## config.mk

```make
export PLATFORM = ihp-sg13g2
export DESIGN_NAME = sine_note_sequencer_flat
export DESIGN_NICKNAME = d
export VERILOG_FILES = /design/src/rtl/sine_note_sequencer_pkg.sv /design/src/rtl/sine_note_sequencer_if.sv /design/src/rtl/sine_note_sequencer_note_table.sv /design/src/rtl/sine_note_sequencer.sv /design/src/flat_wrapper.sv
export SDC_FILE = /design/constraint.sdc
export NUM_CORES = 1
export LEC_CHECK = 0
export BUFFER_PORTS_ARGS = -buffer_cell sg13g2_buf_2
export CORE_UTILIZATION = 50
export DETAILED_ROUTE_END_ITERATION = 6
export GPL_TIMING_DRIVEN = 1
export PLACE_DENSITY = 0.66
export SYNTH_ARGS = -nofsm -noshare
export SYNTH_HDL_FRONTEND = slang
export SYNTH_SLANG_ARGS = --single-unit
```

## constraint.sdc

```tcl
create_clock -name clk -period 4.2 [get_ports clk]
set_clock_uncertainty 0.2 [all_clocks]
set_input_delay 0.21 -clock clk [delete_from_list [all_inputs] [get_ports clk]]
set_output_delay 0.21 -clock clk [all_outputs]
set_load 0.01 [all_outputs]
```

## src/rtl/sine_note_sequencer_pkg.sv

```systemverilog
// Shared definitions for the sine note sequencer.
// Holds the default widths, the C4 and rest step divisors, the FSM state
// encoding, the note table entry layout, and small helpers that map the
// "0 means something else" encodings of div and dur onto real counts.
package sine_note_sequencer_pkg;

  localparam int ADDR_W    = 8;          // sine BRAM address width
  localparam int DIV_W     = 16;         // clocks per address step
  localparam int DUR_W     = 24;         // address steps per note
  localparam int IDX_W     = 3;          // note table index width
  localparam int NUM_NOTES = 2 ** IDX_W;
  localparam int LEN_W     = IDX_W + 1;  // seq_len must be able to hold NUM_NOTES
  localparam int BRAM_LAT  = 2;          // BRAM read latency in clocks

  // C4 at 100 MHz: 100e6 / (261.63 Hz * 256 steps) ~= 1493 clocks per step.
  localparam logic [DIV_W-1:0] NOTE_C4_DIV = DIV_W'(1493);
  // A rest keeps the C4 step rate so its duration is measured in the same steps.
  localparam logic [DIV_W-1:0] REST_DIV    = NOTE_C4_DIV;

  typedef enum logic [1:0] {
    ST_IDLE = 2'd0,
    ST_LOAD = 2'd1,
    ST_PLAY = 2'd2
  } seq_state_t;

  typedef struct packed {
    logic [DIV_W-1:0] div;  // 0 = rest
    logic [DUR_W-1:0] dur;  // 0 behaves as 1
  } note_t;

  // Divisor actually used for step timing.
  function automatic logic [DIV_W-1:0] eff_div(input logic [DIV_W-1:0] d);
    return (d == '0) ? REST_DIV : d;
  endfunction

  // Duration actually used; a zero duration still plays one step.
  function automatic logic [DUR_W-1:0] eff_dur(input logic [DUR_W-1:0] d);
    return (d == '0) ? DUR_W'(1) : d;
  endfunction

endpackage

```

## src/rtl/sine_note_sequencer_if.sv

```systemverilog
// Bundle of control, configuration and BRAM/PWM-side signals of the
// sine note sequencer.
//   master : CPU/config side (drives start/stop/cfg, observes status)
//   slave  : the sequencer itself
// Signalling: there is no valid/ready pair here. start, stop and cfg_we are
// single-cycle strobes sampled on the rising clock edge; seq_len and loop_en
// are sampled together with an accepted start; cfg_idx/div/dur are sampled
// together with cfg_we. done, cfg_err and sample_valid are single-cycle pulses.
// state is the live FSM state, exported for observation only.
interface sine_note_sequencer_if;
  import sine_note_sequencer_pkg::*;

  logic              start;
  logic              stop;
  logic              loop_en;
  logic [LEN_W-1:0]  seq_len;
  logic              cfg_we;
  logic [IDX_W-1:0]  cfg_idx;
  logic [DIV_W-1:0]  cfg_div;
  logic [DUR_W-1:0]  cfg_dur;

  logic [ADDR_W-1:0] bram_addr;
  logic              bram_en;
  logic              sample_valid;
  logic              mute;
  logic              busy;
  logic [IDX_W-1:0]  note_idx;
  logic              done;
  logic              cfg_err;
  seq_state_t        state;

  modport master (
    output start, stop, loop_en, seq_len, cfg_we, cfg_idx, cfg_div, cfg_dur,
    input  bram_addr, bram_en, sample_valid, mute, busy, note_idx, done,
           cfg_err, state
  );

  modport slave (
    input  start, stop, loop_en, seq_len, cfg_we, cfg_idx, cfg_div, cfg_dur,
    output bram_addr, bram_en, sample_valid, mute, busy, note_idx, done,
           cfg_err, state
  );

endinterface

```

## src/rtl/sine_note_sequencer_note_table.sv

```systemverilog
// note_table: NUM_NOTES-entry register file of {div, dur} note entries.
// Ports:
//   clk, rst_n : clock, asynchronous active-low reset (clears all entries)
//   we         : write strobe, entry updated on the next rising edge
//   wr_idx     : entry to write
//   wr_note    : data to write
//   rd_idx     : entry to read (asynchronous read)
//   rd_note    : contents of entry rd_idx
module note_table
  import sine_note_sequencer_pkg::*;
(
  input  logic             clk,
  input  logic             rst_n,
  input  logic             we,
  input  logic [IDX_W-1:0] wr_idx,
  input  note_t            wr_note,
  input  logic [IDX_W-1:0] rd_idx,
  output note_t            rd_note
);

  note_t mem_q [NUM_NOTES];

  always_ff @(posedge clk or negedge rst_n) begin
    if (!rst_n) begin
      for (int i = 0; i < NUM_NOTES; i++) begin
        mem_q[i] <= '0;
      end
    end else if (we) begin
      mem_q[wr_idx] <= wr_note;
    end
  end

  assign rd_note = mem_q[rd_idx];

endmodule

```

## src/rtl/sine_note_sequencer.sv

```systemverilog
// sine_note_sequencer: steps the sine BRAM address at each note's divisor
// rate, walks a programmable note table, and tells the PWM stage when the
// BRAM output is a fresh sample and when to stay silent.
// Ports:
//   clk    : system clock (100 MHz)
//   rst_n  : asynchronous active-low reset
//   sif    : slave side of sine_note_sequencer_if (control, config, BRAM
//            address/enable, sample_valid, mute, status pulses, FSM state)
module sine_note_sequencer
  import sine_note_sequencer_pkg::*;
(
  input  logic                 clk,
  input  logic                 rst_n,
  sine_note_sequencer_if.slave sif
);

  seq_state_t          state_q, state_d;
  logic [IDX_W-1:0]    note_idx_q, note_idx_d;
  logic [ADDR_W-1:0]   addr_q, addr_d;
  logic [DIV_W-1:0]    div_q, div_d;
  logic [DIV_W-1:0]    div_cnt_q, div_cnt_d;
  logic [DUR_W-1:0]    dur_q, dur_d;
  logic [DUR_W-1:0]    step_cnt_q, step_cnt_d;
  logic [LEN_W-1:0]    len_q, len_d;
  logic                loop_q, loop_d;
  logic                step_q, step_d;
  logic [BRAM_LAT-1:0] sv_sr_q, sv_sr_d;
  logic                en_q, en_d;
  logic                mute_q, mute_d;
  logic                done_q, done_d;
  logic                cfg_err_q, cfg_err_d;

  logic  tbl_we;
  note_t wr_note;
  note_t rd_note;
  logic  step_hit;
  logic  note_end;
  logic  last_note;
  logic  seq_len_ok;

  assign wr_note.div = sif.cfg_div;
  assign wr_note.dur = sif.cfg_dur;

  // The read port follows the next note index so the entry being loaded is
  // visible one cycle early; this lets bram_en/mute be registered and still
  // be correct during the LOAD cycle itself.
  note_table u_note_table (
    .clk     (clk),
    .rst_n   (rst_n),
    .we      (tbl_we),
    .wr_idx  (sif.cfg_idx),
    .wr_note (wr_note),
    .rd_idx  (note_idx_d),
    .rd_note (rd_note)
  );

  assign step_hit   = (div_cnt_q == eff_div(div_q) - DIV_W'(1));
  assign note_end   = (step_cnt_q == eff_dur(dur_q) - DUR_W'(1));
  assign last_note  = ({1'b0, note_idx_q} == len_q - LEN_W'(1));
  assign seq_len_ok = (sif.seq_len != '0) && (sif.seq_len <= LEN_W'(NUM_NOTES));

  always_comb begin
    state_d    = state_q;
    note_idx_d = note_idx_q;
    addr_d     = addr_q;
    div_d      = div_q;
    div_cnt_d  = div_cnt_q;
    dur_d      = dur_q;
    step_cnt_d = step_cnt_q;
    len_d      = len_q;
    loop_d     = loop_q;
    step_d     = 1'b0;
    sv_sr_d    = {sv_sr_q[BRAM_LAT-2:0], step_q};
    done_d     = 1'b0;
    cfg_err_d  = 1'b0;
    tbl_we     = 1'b0;
    en_d       = 1'b0;

    // The table may only change while nothing is reading it.
    if (sif.cfg_we) begin
      if (state_q == ST_IDLE) tbl_we = 1'b1;
      else                    cfg_err_d = 1'b1;
    end

    if (sif.stop) begin
      // Abort wins over everything, including a simultaneous start; samples
      // still in the BRAM pipeline must not be announced.
      state_d = ST_IDLE;
      sv_sr_d = '0;
    end else begin
      case (state_q)
        ST_IDLE: begin
          if (sif.start) begin
            if (seq_len_ok) begin
              state_d    = ST_LOAD;
              note_idx_d = '0;
              addr_d     = '0;
              len_d      = sif.seq_len;
              loop_d     = sif.loop_en;
            end else begin
              cfg_err_d = 1'b1;
            end
          end
        end
        ST_LOAD: begin
          div_d      = rd_note.div;
          dur_d      = rd_note.dur;
          div_cnt_d  = '0;
          step_cnt_d = '0;
          state_d    = ST_PLAY;
        end
        ST_PLAY: begin
          if (step_hit) begin
            div_cnt_d  = '0;
            step_cnt_d = step_cnt_q + DUR_W'(1);
            // A rest keeps time but holds the phase and emits no sample.
            if (div_q != '0) begin
              addr_d = addr_q + ADDR_W'(1);
              step_d = 1'b1;
            end
            if (note_end) begin
              if (!last_note) begin
                note_idx_d = note_idx_q + IDX_W'(1);
                state_d    = ST_LOAD;
              end else if (loop_q) begin
                note_idx_d = '0;
                state_d    = ST_LOAD;
              end else begin
                done_d  = 1'b1;
                state_d = ST_IDLE;
              end
            end
          end else begin
            div_cnt_d = div_cnt_q + DIV_W'(1);
          end
        end
        default: state_d = ST_IDLE;
      endcase
    end

    // Audible only while a non-rest note is loading or playing.
    case (state_d)
      ST_LOAD: en_d = (rd_note.div != '0);
      ST_PLAY: en_d = (div_d != '0);
      default: en_d = 1'b0;
    endcase
    mute_d = ~en_d;
  end

  always_ff @(posedge clk or negedge rst_n) begin
    if (!rst_n) begin
      state_q    <= ST_IDLE;
      note_idx_q <= '0;
      addr_q     <= '0;
      div_q      <= '0;
      div_cnt_q  <= '0;
      dur_q      <= '0;
      step_cnt_q <= '0;
      len_q      <= '0;
      loop_q     <= 1'b0;
      step_q     <= 1'b0;
      sv_sr_q    <= '0;
      en_q       <= 1'b0;
      mute_q     <= 1'b1;
      done_q     <= 1'b0;
      cfg_err_q  <= 1'b0;
    end else begin
      state_q    <= state_d;
      note_idx_q <= note_idx_d;
      addr_q     <= addr_d;
      div_q      <= div_d;
      div_cnt_q  <= div_cnt_d;
      dur_q      <= dur_d;
      step_cnt_q <= step_cnt_d;
      len_q      <= len_d;
      loop_q     <= loop_d;
      step_q     <= step_d;
      sv_sr_q    <= sv_sr_d;
      en_q       <= en_d;
      mute_q     <= mute_d;
      done_q     <= done_d;
      cfg_err_q  <= cfg_err_d;
    end
  end

  assign sif.bram_addr    = addr_q;
  assign sif.bram_en      = en_q;
  assign sif.sample_valid = sv_sr_q[BRAM_LAT-1];
  assign sif.mute         = mute_q;
  assign sif.busy         = (state_q != ST_IDLE);
  assign sif.note_idx     = note_idx_q;
  assign sif.done         = done_q;
  assign sif.cfg_err      = cfg_err_q;
  assign sif.state        = state_q;

endmodule

```

## src/flat_wrapper.sv

```systemverilog
// flat-port wrapper written by rule: the top's interface ports become plain ports
module sine_note_sequencer_flat import sine_note_sequencer_pkg::*;
  (clk, rst_n, sif_start, sif_stop, sif_loop_en, sif_seq_len, sif_cfg_we, sif_cfg_idx, sif_cfg_div, sif_cfg_dur, sif_bram_addr, sif_bram_en, sif_sample_valid, sif_mute, sif_busy, sif_note_idx, sif_done, sif_cfg_err, sif_state);
  sine_note_sequencer_if sif_i ();
  input  logic clk;
  input  logic rst_n;
  input wire logic [$bits(sif_i.start)-1:0] sif_start;
  input wire logic [$bits(sif_i.stop)-1:0] sif_stop;
  input wire logic [$bits(sif_i.loop_en)-1:0] sif_loop_en;
  input wire logic [$bits(sif_i.seq_len)-1:0] sif_seq_len;
  input wire logic [$bits(sif_i.cfg_we)-1:0] sif_cfg_we;
  input wire logic [$bits(sif_i.cfg_idx)-1:0] sif_cfg_idx;
  input wire logic [$bits(sif_i.cfg_div)-1:0] sif_cfg_div;
  input wire logic [$bits(sif_i.cfg_dur)-1:0] sif_cfg_dur;
  output wire logic [$bits(sif_i.bram_addr)-1:0] sif_bram_addr;
  output wire logic [$bits(sif_i.bram_en)-1:0] sif_bram_en;
  output wire logic [$bits(sif_i.sample_valid)-1:0] sif_sample_valid;
  output wire logic [$bits(sif_i.mute)-1:0] sif_mute;
  output wire logic [$bits(sif_i.busy)-1:0] sif_busy;
  output wire logic [$bits(sif_i.note_idx)-1:0] sif_note_idx;
  output wire logic [$bits(sif_i.done)-1:0] sif_done;
  output wire logic [$bits(sif_i.cfg_err)-1:0] sif_cfg_err;
  output wire logic [$bits(sif_i.state)-1:0] sif_state;
  assign sif_i.start = sif_start;
  assign sif_i.stop = sif_stop;
  assign sif_i.loop_en = sif_loop_en;
  assign sif_i.seq_len = sif_seq_len;
  assign sif_i.cfg_we = sif_cfg_we;
  assign sif_i.cfg_idx = sif_cfg_idx;
  assign sif_i.cfg_div = sif_cfg_div;
  assign sif_i.cfg_dur = sif_cfg_dur;
  assign sif_bram_addr = sif_i.bram_addr;
  assign sif_bram_en = sif_i.bram_en;
  assign sif_sample_valid = sif_i.sample_valid;
  assign sif_mute = sif_i.mute;
  assign sif_busy = sif_i.busy;
  assign sif_note_idx = sif_i.note_idx;
  assign sif_done = sif_i.done;
  assign sif_cfg_err = sif_i.cfg_err;
  assign sif_state = sif_i.state;
  sine_note_sequencer u_core (.clk(clk), .rst_n(rst_n), .sif(sif_i));
endmodule
```

==> flow_summary.toml, run 1 <==
[flow_run]
drv_cap = 0

[clock_tree]
cts_buffers = 63
clkTransAtPathRegs_ns = 0.02
clk_latency_ns = 0.29
cts_tree = "built"
htreeDepth = 3
clock-root-buffer = "buf_16"
numClockSinks = 425
cts_buffer_depth = 3

[floorplan]
fp-row-count = 74
io_pins = 72
core_area_um2 = 78900
die-area_um2 = 101000
die_w_um = 318
tap_cells = 0
initial_core_util_pct = 50.6
die_y_um = 318

[timing]
setup_tns_ns = 0
slew_headroom_pct = 74.4
final.min_clock_period_ns = 3.79
drv_fanout = 0
hold_viol = 0
slew_viol_final = 0
rsz0062_at_grt = "false"
fmax_mhz = 264
fin_crit_sh_pct = 90.3
worstMarginPinSlew_ns = 0.642
setup_viol = 0

[synth]
seq_area_frac_synth_pct = 52.2
synth_seq_cells = 425
synth_cell_type_count = 39
netlist_area_um2 = 39900
syn_inst = 1895
syn-num-nets = 1948
yosysWarnings = 1
synth_top_flop_cell = "dfrbpq_1"
syn_avg_cell_area_um2 = 21.1

[setup_path]
path_cells = "nor4_2, nand2_2, or4_1, a221oi_1, and3_1, nand4_1, or4_1, a22oi_1, buf_1, buf_1, buf_1, mux2_1, o21ai_1, a221oi_1, nor4_1, nand4_1, a21o_1"
start_kind = "register"
crit_path_start = "u_core.dur_q[5]"
max_stage_delay_ns = 0.31
cpMostUsedCell = "buf_1"
setup.worst_path.class = "register to register"
reg2reg_from = "u_core.dur_q[5]"
end_kind = "register"
critPathSlowestCell = "nor4_2"
crit_path_max_fanout = 8
cp.arrival_ns = 3.76
cp.required_ns = 4.17

[drt]
drc = 0
post_drt_wl_per_cell_um = 34.8
drt_wl_total_mm = 71.3
detail-route-antenna-nets = 0
viasPerCell = 7.04
drtIter0Drc = 691
vias = 14400
firstDrtPassIters = 4

[placement]
place_congestion = 0.515
post-dp-hpwl_mm = 53.6
io_buffers = 71
place_inst = 1932

[pwr]
ir_drop_uv = 4500
total_leakage_power_nw = 2540
p_per_area_nw_per_um2 = 302

[hold_path]
worstHoldStart = "u_core.step_q"
worstHoldPathType = "register to register"

[grt]
grtUsageTotal_pct = 9.20
grt_pass1_wl_mm = 111
antenna_found_initial = 0
grt_max_degree = 9
grt_pass1_vias = 15600
grt-ovfl-total = 0

[final_layout]
drive_gt1_share_pct = 7.96
nFillCells = 3923
nNetsFinal = 2098
postLayoutCoreUtil_pct = 55.3
area_delta_synth_final_pct = 9.41
num_antenna_cells = 0
final_cell_count_no_fill = 2047

[run_status]
status = "completed"
[synthesized netlist by cell type (16+ instances only)]
| cell | instances | share of area (%) |
|---|---|---|
| nor3_1 | 31 | 0.70 |
| nor2_1 | 72 | 1.3 |
| xor2_1 | 25 | 0.91 |
| a21oi_1 | 44 | 1.0 |
| inv_1 | 91 | 1.2 |
| buf_2 | 30 | 0.68 |
| dfrbpq_1 | 425 | 52 |
| nor2b_1 | 16 | 0.36 |
| buf_1 | 168 | 3.1 |
| buf_4 | 32 | 1.2 |
| a221oi_1 | 22 | 0.80 |
| and2_1 | 34 | 0.77 |
| mux2_1 | 383 | 17 |
| nand2_1 | 79 | 1.4 |
| or2_1 | 25 | 0.57 |
| nor4_1 | 41 | 1.1 |
| nand4_1 | 30 | 0.82 |
| nand3_1 | 32 | 0.73 |
| o21ai_1 | 112 | 2.5 |
| mux4_1 | 65 | 6.2 |
| xnor2_1 | 33 | 1.2 |
[state kept, by name, summed over array words and instances (netlist names), 2 cells and up]
register / flops
u_core.dur_q: 24
u_core.div_q: 16
u_core.sif.state: 2
u_core.div_cnt_q: 16
u_core.len_q: 4
u_core.sif.bram_addr: 8
u_core.sv_sr_q: 2
u_core.sif.note_idx: 3
u_core.step_cnt_q: 24
u_core.u_note_table.mem_q: 320
[cell type report]
class / count / area (um^2) / area share [%]
clock inverters: 1 / 5.44 / 0.0125
repair buffers: 322 / 2910 / 6.66
multi-input cells: 1141 / 16400 / 37.6
inverters: 92 / 506 / 1.16
flip-flops and latches: 425 / 20800 / 47.7
clock buffers: 66 / 2990 / 6.86
[power breakdown]
part | switching, mW | internal (mW)
combinational | 0.949 | 1.18
sequential | 0.560 | 7.04
clock | 1.17 | 2.28
total | 2.68 | 10.5
[per-stage QoR]
| step | setup WS (ns) | area, um^2 | hold WS (ns) | total power [mW] |
|---|---|---|---|---|
| finish | 0.407 | 43700 | 0.0539 | 13.2 |
| global route | 0.116 | 43700 | 0.0634 | 13.7 |
| CTS | 0.288 | 43700 | 0.0221 | 13.2 |
| detailed placement | 0.323 | 39900 | 0.0494 | 9.71 |
| global placement | 0.406 | 39900 | 0.0500 | 9.64 |
| floorplan | 1.28 | 39900 | 0.0464 | 9.21 |
[metal layers]
layer / up-vias / wire length (um) / track usage [%]
Metal2: 6816 / 35600 / 21.7
Metal1: 7349 / - / -
Metal5: - / 7 / 0
Metal4: 2 / 1810 / 0.109
Metal3: 252 / 33800 / 15.5
[cells by family (layout without fill, tap and decap cells)]
| logic type | Yosys count | in the layout | synth area share [%] |
|---|---|---|---|
| mux | 448 | 448 | 23.6 |
| xor+xnor | 58 | 58 | 2.11 |
| simple gates | 434 | 434 | 10.4 |
| compound gates | 201 | 201 | 5.03 |
| buf+inv | 329 | 481 | 6.69 |
| flops | 425 | 425 | 52.2 |
[timing repair]
item	4_1_cts	5_1_grt
hold buffers	48	0
endpoints found under the setup margin	0	7
endpoints found under the hold margin	327	0
resized for setup	0	1
setup buffers	0	0
[path summary, 6_finish.rpt]
path | to | slack [ns] | cells past startpoint
worst min-delay path | u_core.sv_sr_q[0] | 0.05 | 1
min in group asynchronous | u_core.u_note_table.mem_q[189] | 0.14 | 2
worst min register to register | u_core.sv_sr_q[0] | 0.05 | 1
worst max-delay path | u_core.sif.bram_en | 0.41 | 17
max in group asynchronous | u_core.u_note_table.mem_q[120] | 2.53 | 7
worst max register to register | u_core.sif.bram_en | 0.41 | 17
[critical path: cells and delay by family (launching register included)]
| family | cells | cell delay (ns) |
|---|---|---|
| and+or+nand+nor | 8 | 1.77 |
| AOI/OAI and AO/OA | 5 | 0.65 |
| buffers and inverters | 3 | 0.64 |
| DFF | 1 | 0.21 |
| muxes | 1 | 0.20 |
[cell usage in the layout, fill, tap and decap left out, types with 4 or more instances in the layout]
cell type / n
o21ai_1: 112
inv_1: 92
nor3_1: 31
nand4_1: 30
a21o_1: 8
or2_1: 25
mux2_1: 383
a221oi_1: 22
nand3b_1: 7
xor2_1: 25
and2_1: 34
a21oi_1: 44
nor4_1: 40
dfrbpq_1: 425
or3_1: 4
and4_1: 8
buf_1: 198
nand2b_1: 11
buf_2: 76
nor4_2: 11
nor2b_1: 16
nand2_1: 79
xnor2_1: 33
dlygate4sd3_1: 48
nor2_1: 72
buf_16: 66
and3_1: 12
a22oi_1: 13
nand3_1: 32
mux4_1: 65
or4_1: 15
(Power assumes the default switching activity.)
==> inputs of run 2 (changes only) <==
- CORE_MARGIN: not set -> 20
==> flow_summary.toml, run 2 (same netlist as run 1, synthesis figures left out) <==
[drt]
drc = 0
firstDrtPassIters = 5
vias = 14600
post_drt_wl_per_cell_um = 35.2
viasPerCell = 7.16
detail-route-antenna-nets = 0
drt_wl_total_mm = 71.7
drtIter0Drc = 674

[placement]
place_inst = 1924
placedInstanceArea_um2 = 39900
post-place-ws_ns = 0.381
io_buffers = 71
post-dp-hpwl_mm = 54.1
place_congestion = 0.490

[floorplan]
fp-row-count = 74
tap_cells = 0
initial_core_util_pct = 50.6
core_area_um2 = 78900
io_pins = 72
die-area_um2 = 104000
die_w_um = 323
die_y_um = 323

[final_layout]
final_cell_count_no_fill = 2040
largest_registers = "u_core.u_note_table.mem_q: 320 flops, u_core.dur_q: 24 flops, u_core.step_cnt_q: 24 flops"
final_cell_mix = "dfrbpq_1, mux2_1, buf_1"
nFillCells = 3953
post-route-cell-area_um2 = 43700
final_common_cell = "dfrbpq_1"
largest_register = "u_core.u_note_table.mem_q"
drive_gt1_share_pct = 8.19
postLayoutCoreUtil_pct = 55.3
num_antenna_cells = 0
largest_reg_flops = 320
area_delta_synth_final_pct = 9.39
nNetsFinal = 2091

[grt]
grtUsageTotal_pct = 8.97
antenna_found_initial = 0
grt_max_degree = 9
grt_pass1_wl_mm = 111
grt-ovfl-total = 0
grt_pass1_vias = 15600

[setup_path]
cp.arrival_ns = 3.87
cp.required_ns = 4.17
cp_num_buf_inv = 3
crit_family = "simple AND/OR/NAND/NOR gates"
start_kind = "register"
critPathSlowestCell = "nor4_1"
setup.worst_path.class = "register to register"
end_kind = "register"
max_stage_delay_ns = 0.47
crit_path_start = "u_core.div_q[8]"
reg2reg_from = "u_core.div_q[8]"
path_cells = "nor4_1, nand4_1, o21ai_1, xor2_1, nand4_1, or4_1, or4_1, a22oi_1, buf_1, buf_1, buf_1, mux2_1, o21ai_1, a221oi_1, nor4_1, nand4_1, a21o_1"
crit_path_max_fanout = 8

[pwr]
swShare_pct = 20.4
pwr-share-seq_pct = 57.8
combPwrFrac_pct = 16.0
switchingPower_mw = 2.68
p_per_area_nw_per_um2 = 302
p_total_mw = 13.2
ir_drop_uv = 4160
internal_power_mw = 10.5
pwr-share-clk_pct = 26.3
total_leakage_power_nw = 2540

[clock_tree]
cts_hold_buf = 49
clock-root-buffer = "buf_16"
ctsResizeCount = 0
cts_buffers = 63
clkTransAtPathRegs_ns = 0.03
cts_setup_buffers = 0
clk_latency_ns = 0.28
numClockSinks = 425
cts_tree = "built"
htreeDepth = 3
cts_buffer_depth = 3

[timing]
setup_viol = 0
slew_viol_final = 0
timing.hold.ws_ns = 0.0575
setup_tns_ns = 0
drv_fanout = 0
hold_viol = 0
slew_headroom_pct = 77.3
rsz0062_at_grt = "false"
fin_crit_sh_pct = 92.9
fmax_mhz = 256
worstMarginPinSlew_ns = 0.570
final.min_clock_period_ns = 3.90
fin_ws_ns = 0.297

[hold_path]
worstHoldStart = "u_core.sv_sr_q[0]"
worstHoldPathType = "register to register"

[run_status]
status = "completed"

[flow_run]
drv_cap = 0
[run 2: cell count changes in the layout (fill, tap and decap cells not counted), sizes merged]
cell,delta
buf,-8
dlygate4sd3,+1
[run 2: area by class of cell]
class | instances | area (um^2) | share of cell area, %
multi-input cells | 1141 | 16400 | 37.6
inverters | 92 | 506 | 1.16
flip-flops and latches | 425 | 20800 | 47.7
repair buffers | 315 | 2910 | 6.67
clock buffers | 66 | 2990 | 6.86
clock inverters | 1 | 5.44 | 0.0125
[run 2: worst paths after layout]
kind / slack (ns) / endpoint / cells past startpoint
worst max register to register: 0.30 / u_core.sif.mute / 17
worst min register to register: 0.06 / u_core.sv_sr_q[1] / 1
max in group asynchronous: 2.14 / u_core.u_note_table.mem_q[168] / 7
worst min-delay path: 0.06 / u_core.sv_sr_q[1] / 1
worst max-delay path: 0.30 / u_core.sif.mute / 17
min in group asynchronous: 0.37 / u_core.div_cnt_q[3] / 2
[run 2: power groups by stage]
stage	combinational, mW	sequential (mW)	clock [mW]
after global routing	2.30	7.72	3.62
final	2.10	7.61	3.47
after floorplan	1.88	7.33	0
after CTS	2.09	7.62	3.48
after global placement	2.03	7.62	0
after detailed placement	2.05	7.65	0
[run 2: per-layer routing]
metal	up-vias	track usage (%)	routed length, um
Metal1	7326	-	-
Metal5	-	0	39
Metal2	7027	20.9	35700
Metal3	254	15.4	34500
Metal4	2	0.128	1540
==> inputs of run 3 (changes only) <==
- ABC_AREA: not set -> 1
==> flow_summary.toml, run 3 <==
[drt]
wl_metal4_mm = 2.33
drtIter0Drc = 881
drt-metal2-wl_mm = 39.7
detail-route-antenna-nets = 0
vias = 18600
firstDrtPassIters = 4
drt_wl_total_mm = 79.5
drc = 0
wl_metal3_mm = 37.4
post_drt_wl_per_cell_um = 27.1
viasPerCell = 6.33
top_layer = "Metal5"

[run_status]
status = "completed"

[grt]
grt_max_degree = 9
grt-ovfl-total = 0
grt_pass1_vias = 18600
antenna_found_initial = 0
grt_pass1_wl_mm = 123
grtUsageTotal_pct = 9.83

[final_layout]
largest_registers = "u_core.u_note_table.mem_q: 320 flops, u_core.dur_q: 24 flops, u_core.step_cnt_q: 24 flops"
nFillCells = 4277
num_antenna_cells = 0
largest_register = "u_core.u_note_table.mem_q"
largest_reg_flops = 320
final_common_cell = "nand2_1"
drive_gt1_share_pct = 9.61
area_delta_synth_final_pct = 10.8
final_cell_mix = "nand2_1, o21ai_1, dfrbpq_1"
nNetsFinal = 2985
postLayoutCoreUtil_pct = 56.3

[floorplan]
io_pins = 72
tap_cells = 0
die_y_um = 323
core_area_um2 = 79100
fp-row-count = 74
die_w_um = 323
initial_core_util_pct = 50.8
die-area_um2 = 105000

[setup_path]
cp.required_ns = 4.17
setup.worst_path.class = "register to register"
end_kind = "register"
crit_path_max_fanout = 8
start_kind = "register"
cp.arrival_ns = 3.94
critPathSlowestCell = "dfrbpq_1"
max_stage_delay_ns = 0.20
ff2ff_path_depth = 31

[timing]
setup_viol = 0
hold_viol = 0
final.min_clock_period_ns = 3.97
fin_crit_sh_pct = 94.5
fin_ws_ns = 0.230
drv_fanout = 0
fmax_mhz = 252
slew_viol_final = 0
worstMarginPinSlew_ns = 0.709
slew_headroom_pct = 71.7

[clock_tree]
cts_buffers = 63
clk_latency_ns = 0.29
clkTransAtPathRegs_ns = 0.03
htreeDepth = 3
clock-root-buffer = "buf_16"
cts_buffer_depth = 3
cts_tree = "built"
numClockSinks = 425

[synth]
synth_seq_cells = 425
syn-num-nets = 2681
synth.cells.most_frequent = "nand2_1, o21ai_1, dfrbpq_1"
yosysTopAreaCell = "dfrbpq_1"
synth_top_flop_cell = "dfrbpq_1"
synthTopCellsByArea = "dfrbpq_1, o21ai_1, nand2_1"
yosysWarnings = 1
syn_avg_cell_area_um2 = 15.3
synth_top_area_share_pct = 51.9
synth.most_common_cell = "nand2_1"
netlist_area_um2 = 40100
seq_area_frac_synth_pct = 51.9
syn_inst = 2628
synth_cell_type_count = 34

[pwr]
total_leakage_power_nw = 2430
p_per_area_nw_per_um2 = 312
ir_drop_uv = 8210

[hold_path]
worstHoldPathType = "input pin to register"
min_delay_path_depth = 3

[placement]
place_congestion = 0.481
post-dp-hpwl_mm = 61.1
post-place-ws_ns = 0.165
io_buffers = 71

[flow_run]
drv_cap = 0
-- run 3: cell types whose count changed after synthesis, moves of 52 or more --
cell / delta
nand3_1: +217
mux2_1: -380
a21oi_1: +96
o21ai_1: +362
nand2b_1: +56
mux4_1: -65
buf_1: -52
inv_1: +176
nand2_1: +397
-- run 3: power by group --
| part | switching [mW] | internal [mW] |
|---|---|---|
| logic | 1.48 | 1.10 |
| registers | 0.536 | 7.32 |
| clock network | 1.19 | 2.28 |
| total | 3.20 | 10.7 |
-- run 3: logic make-up (layout without fill, tap and decap cells) --
family,after synthesis,in the layout,synth area share (%)
mux,3,3,0.136
compound gates,627,627,14.3
simple gates,1071,1071,22.8
buf+inv,461,767,9.48
flops,425,425,51.9
xor+xnor,41,41,1.48
-- run 3: path summary, 6_finish.rpt --
kind | start | end | slack, ns
min in group asynchronous | rst_n | u_core.div_q[1] | 0.39
setup / recovery | u_core.div_q[1] | u_core.dur_q[13] | 0.23
hold reg to reg | u_core.step_q | u_core.sv_sr_q[0] | 0.06
setup reg to reg | u_core.div_q[1] | u_core.dur_q[13] | 0.23
hold / removal | sif_cfg_div[5] | u_core.u_note_table.mem_q[229] | 0.04
max in group asynchronous | rst_n | u_core.u_note_table.mem_q[303] | 2.18
-- run 3: metal layers --
layer   up-vias  track usage (%)
Metal1     9565                -
Metal2     8609             22.8
Metal3      401             16.8
Metal4        5            0.295
Metal5        -                0
-- run 3: layout make-up --
class	instances	area, um^2	share of cell area (%)
Clock buffer	66	2990	6.73
Clock inverter	1	5.44	0.0122
Inverter	283	1610	3.63
Multi-Input combinational cell	1742	15500	34.9
Sequential cell	425	20800	46.8
Timing Repair Buffer	417	3540	7.96
-- run 3: stage by stage --
stage	cell area (um^2)	TNS [ns]	hold WS, ns	instances	power [mW]
2_1_floorplan	40100	0	0.0432	2628	9.68
3_3_place_gp	41000	0	0.0481	2828	10.3
3_5_place_dp	41000	0	0.0497	2828	10.4
4_1_cts	44300	0	0.000559	2918	13.9
5_1_grt	44500	-0.375	0.0255	2934	14.5
6_report	44500	0	0.0422	2934	13.9
-- run 3: worst max-delay path: cells and delay by family (launching register included) --
kind                      cells  cell delay [ns]
AOI/OAI and AO/OA             3             0.21
xor gates and xnor gates      1             0.14
buffers and inverters         5             0.75
DFF                           1             0.20
and+or+nand+nor              22             2.35
-- run 3: timing repair --
| action | in CTS | in global routing |
|---|---|---|
| setup buffers | 0 | 17 |
| endpoints found under the hold margin | 73 | 0 |
| gates resized for setup | 0 | 15 |
| hold buffers | 23 | 0 |
| setup endpoints to repair | 0 | 25 |
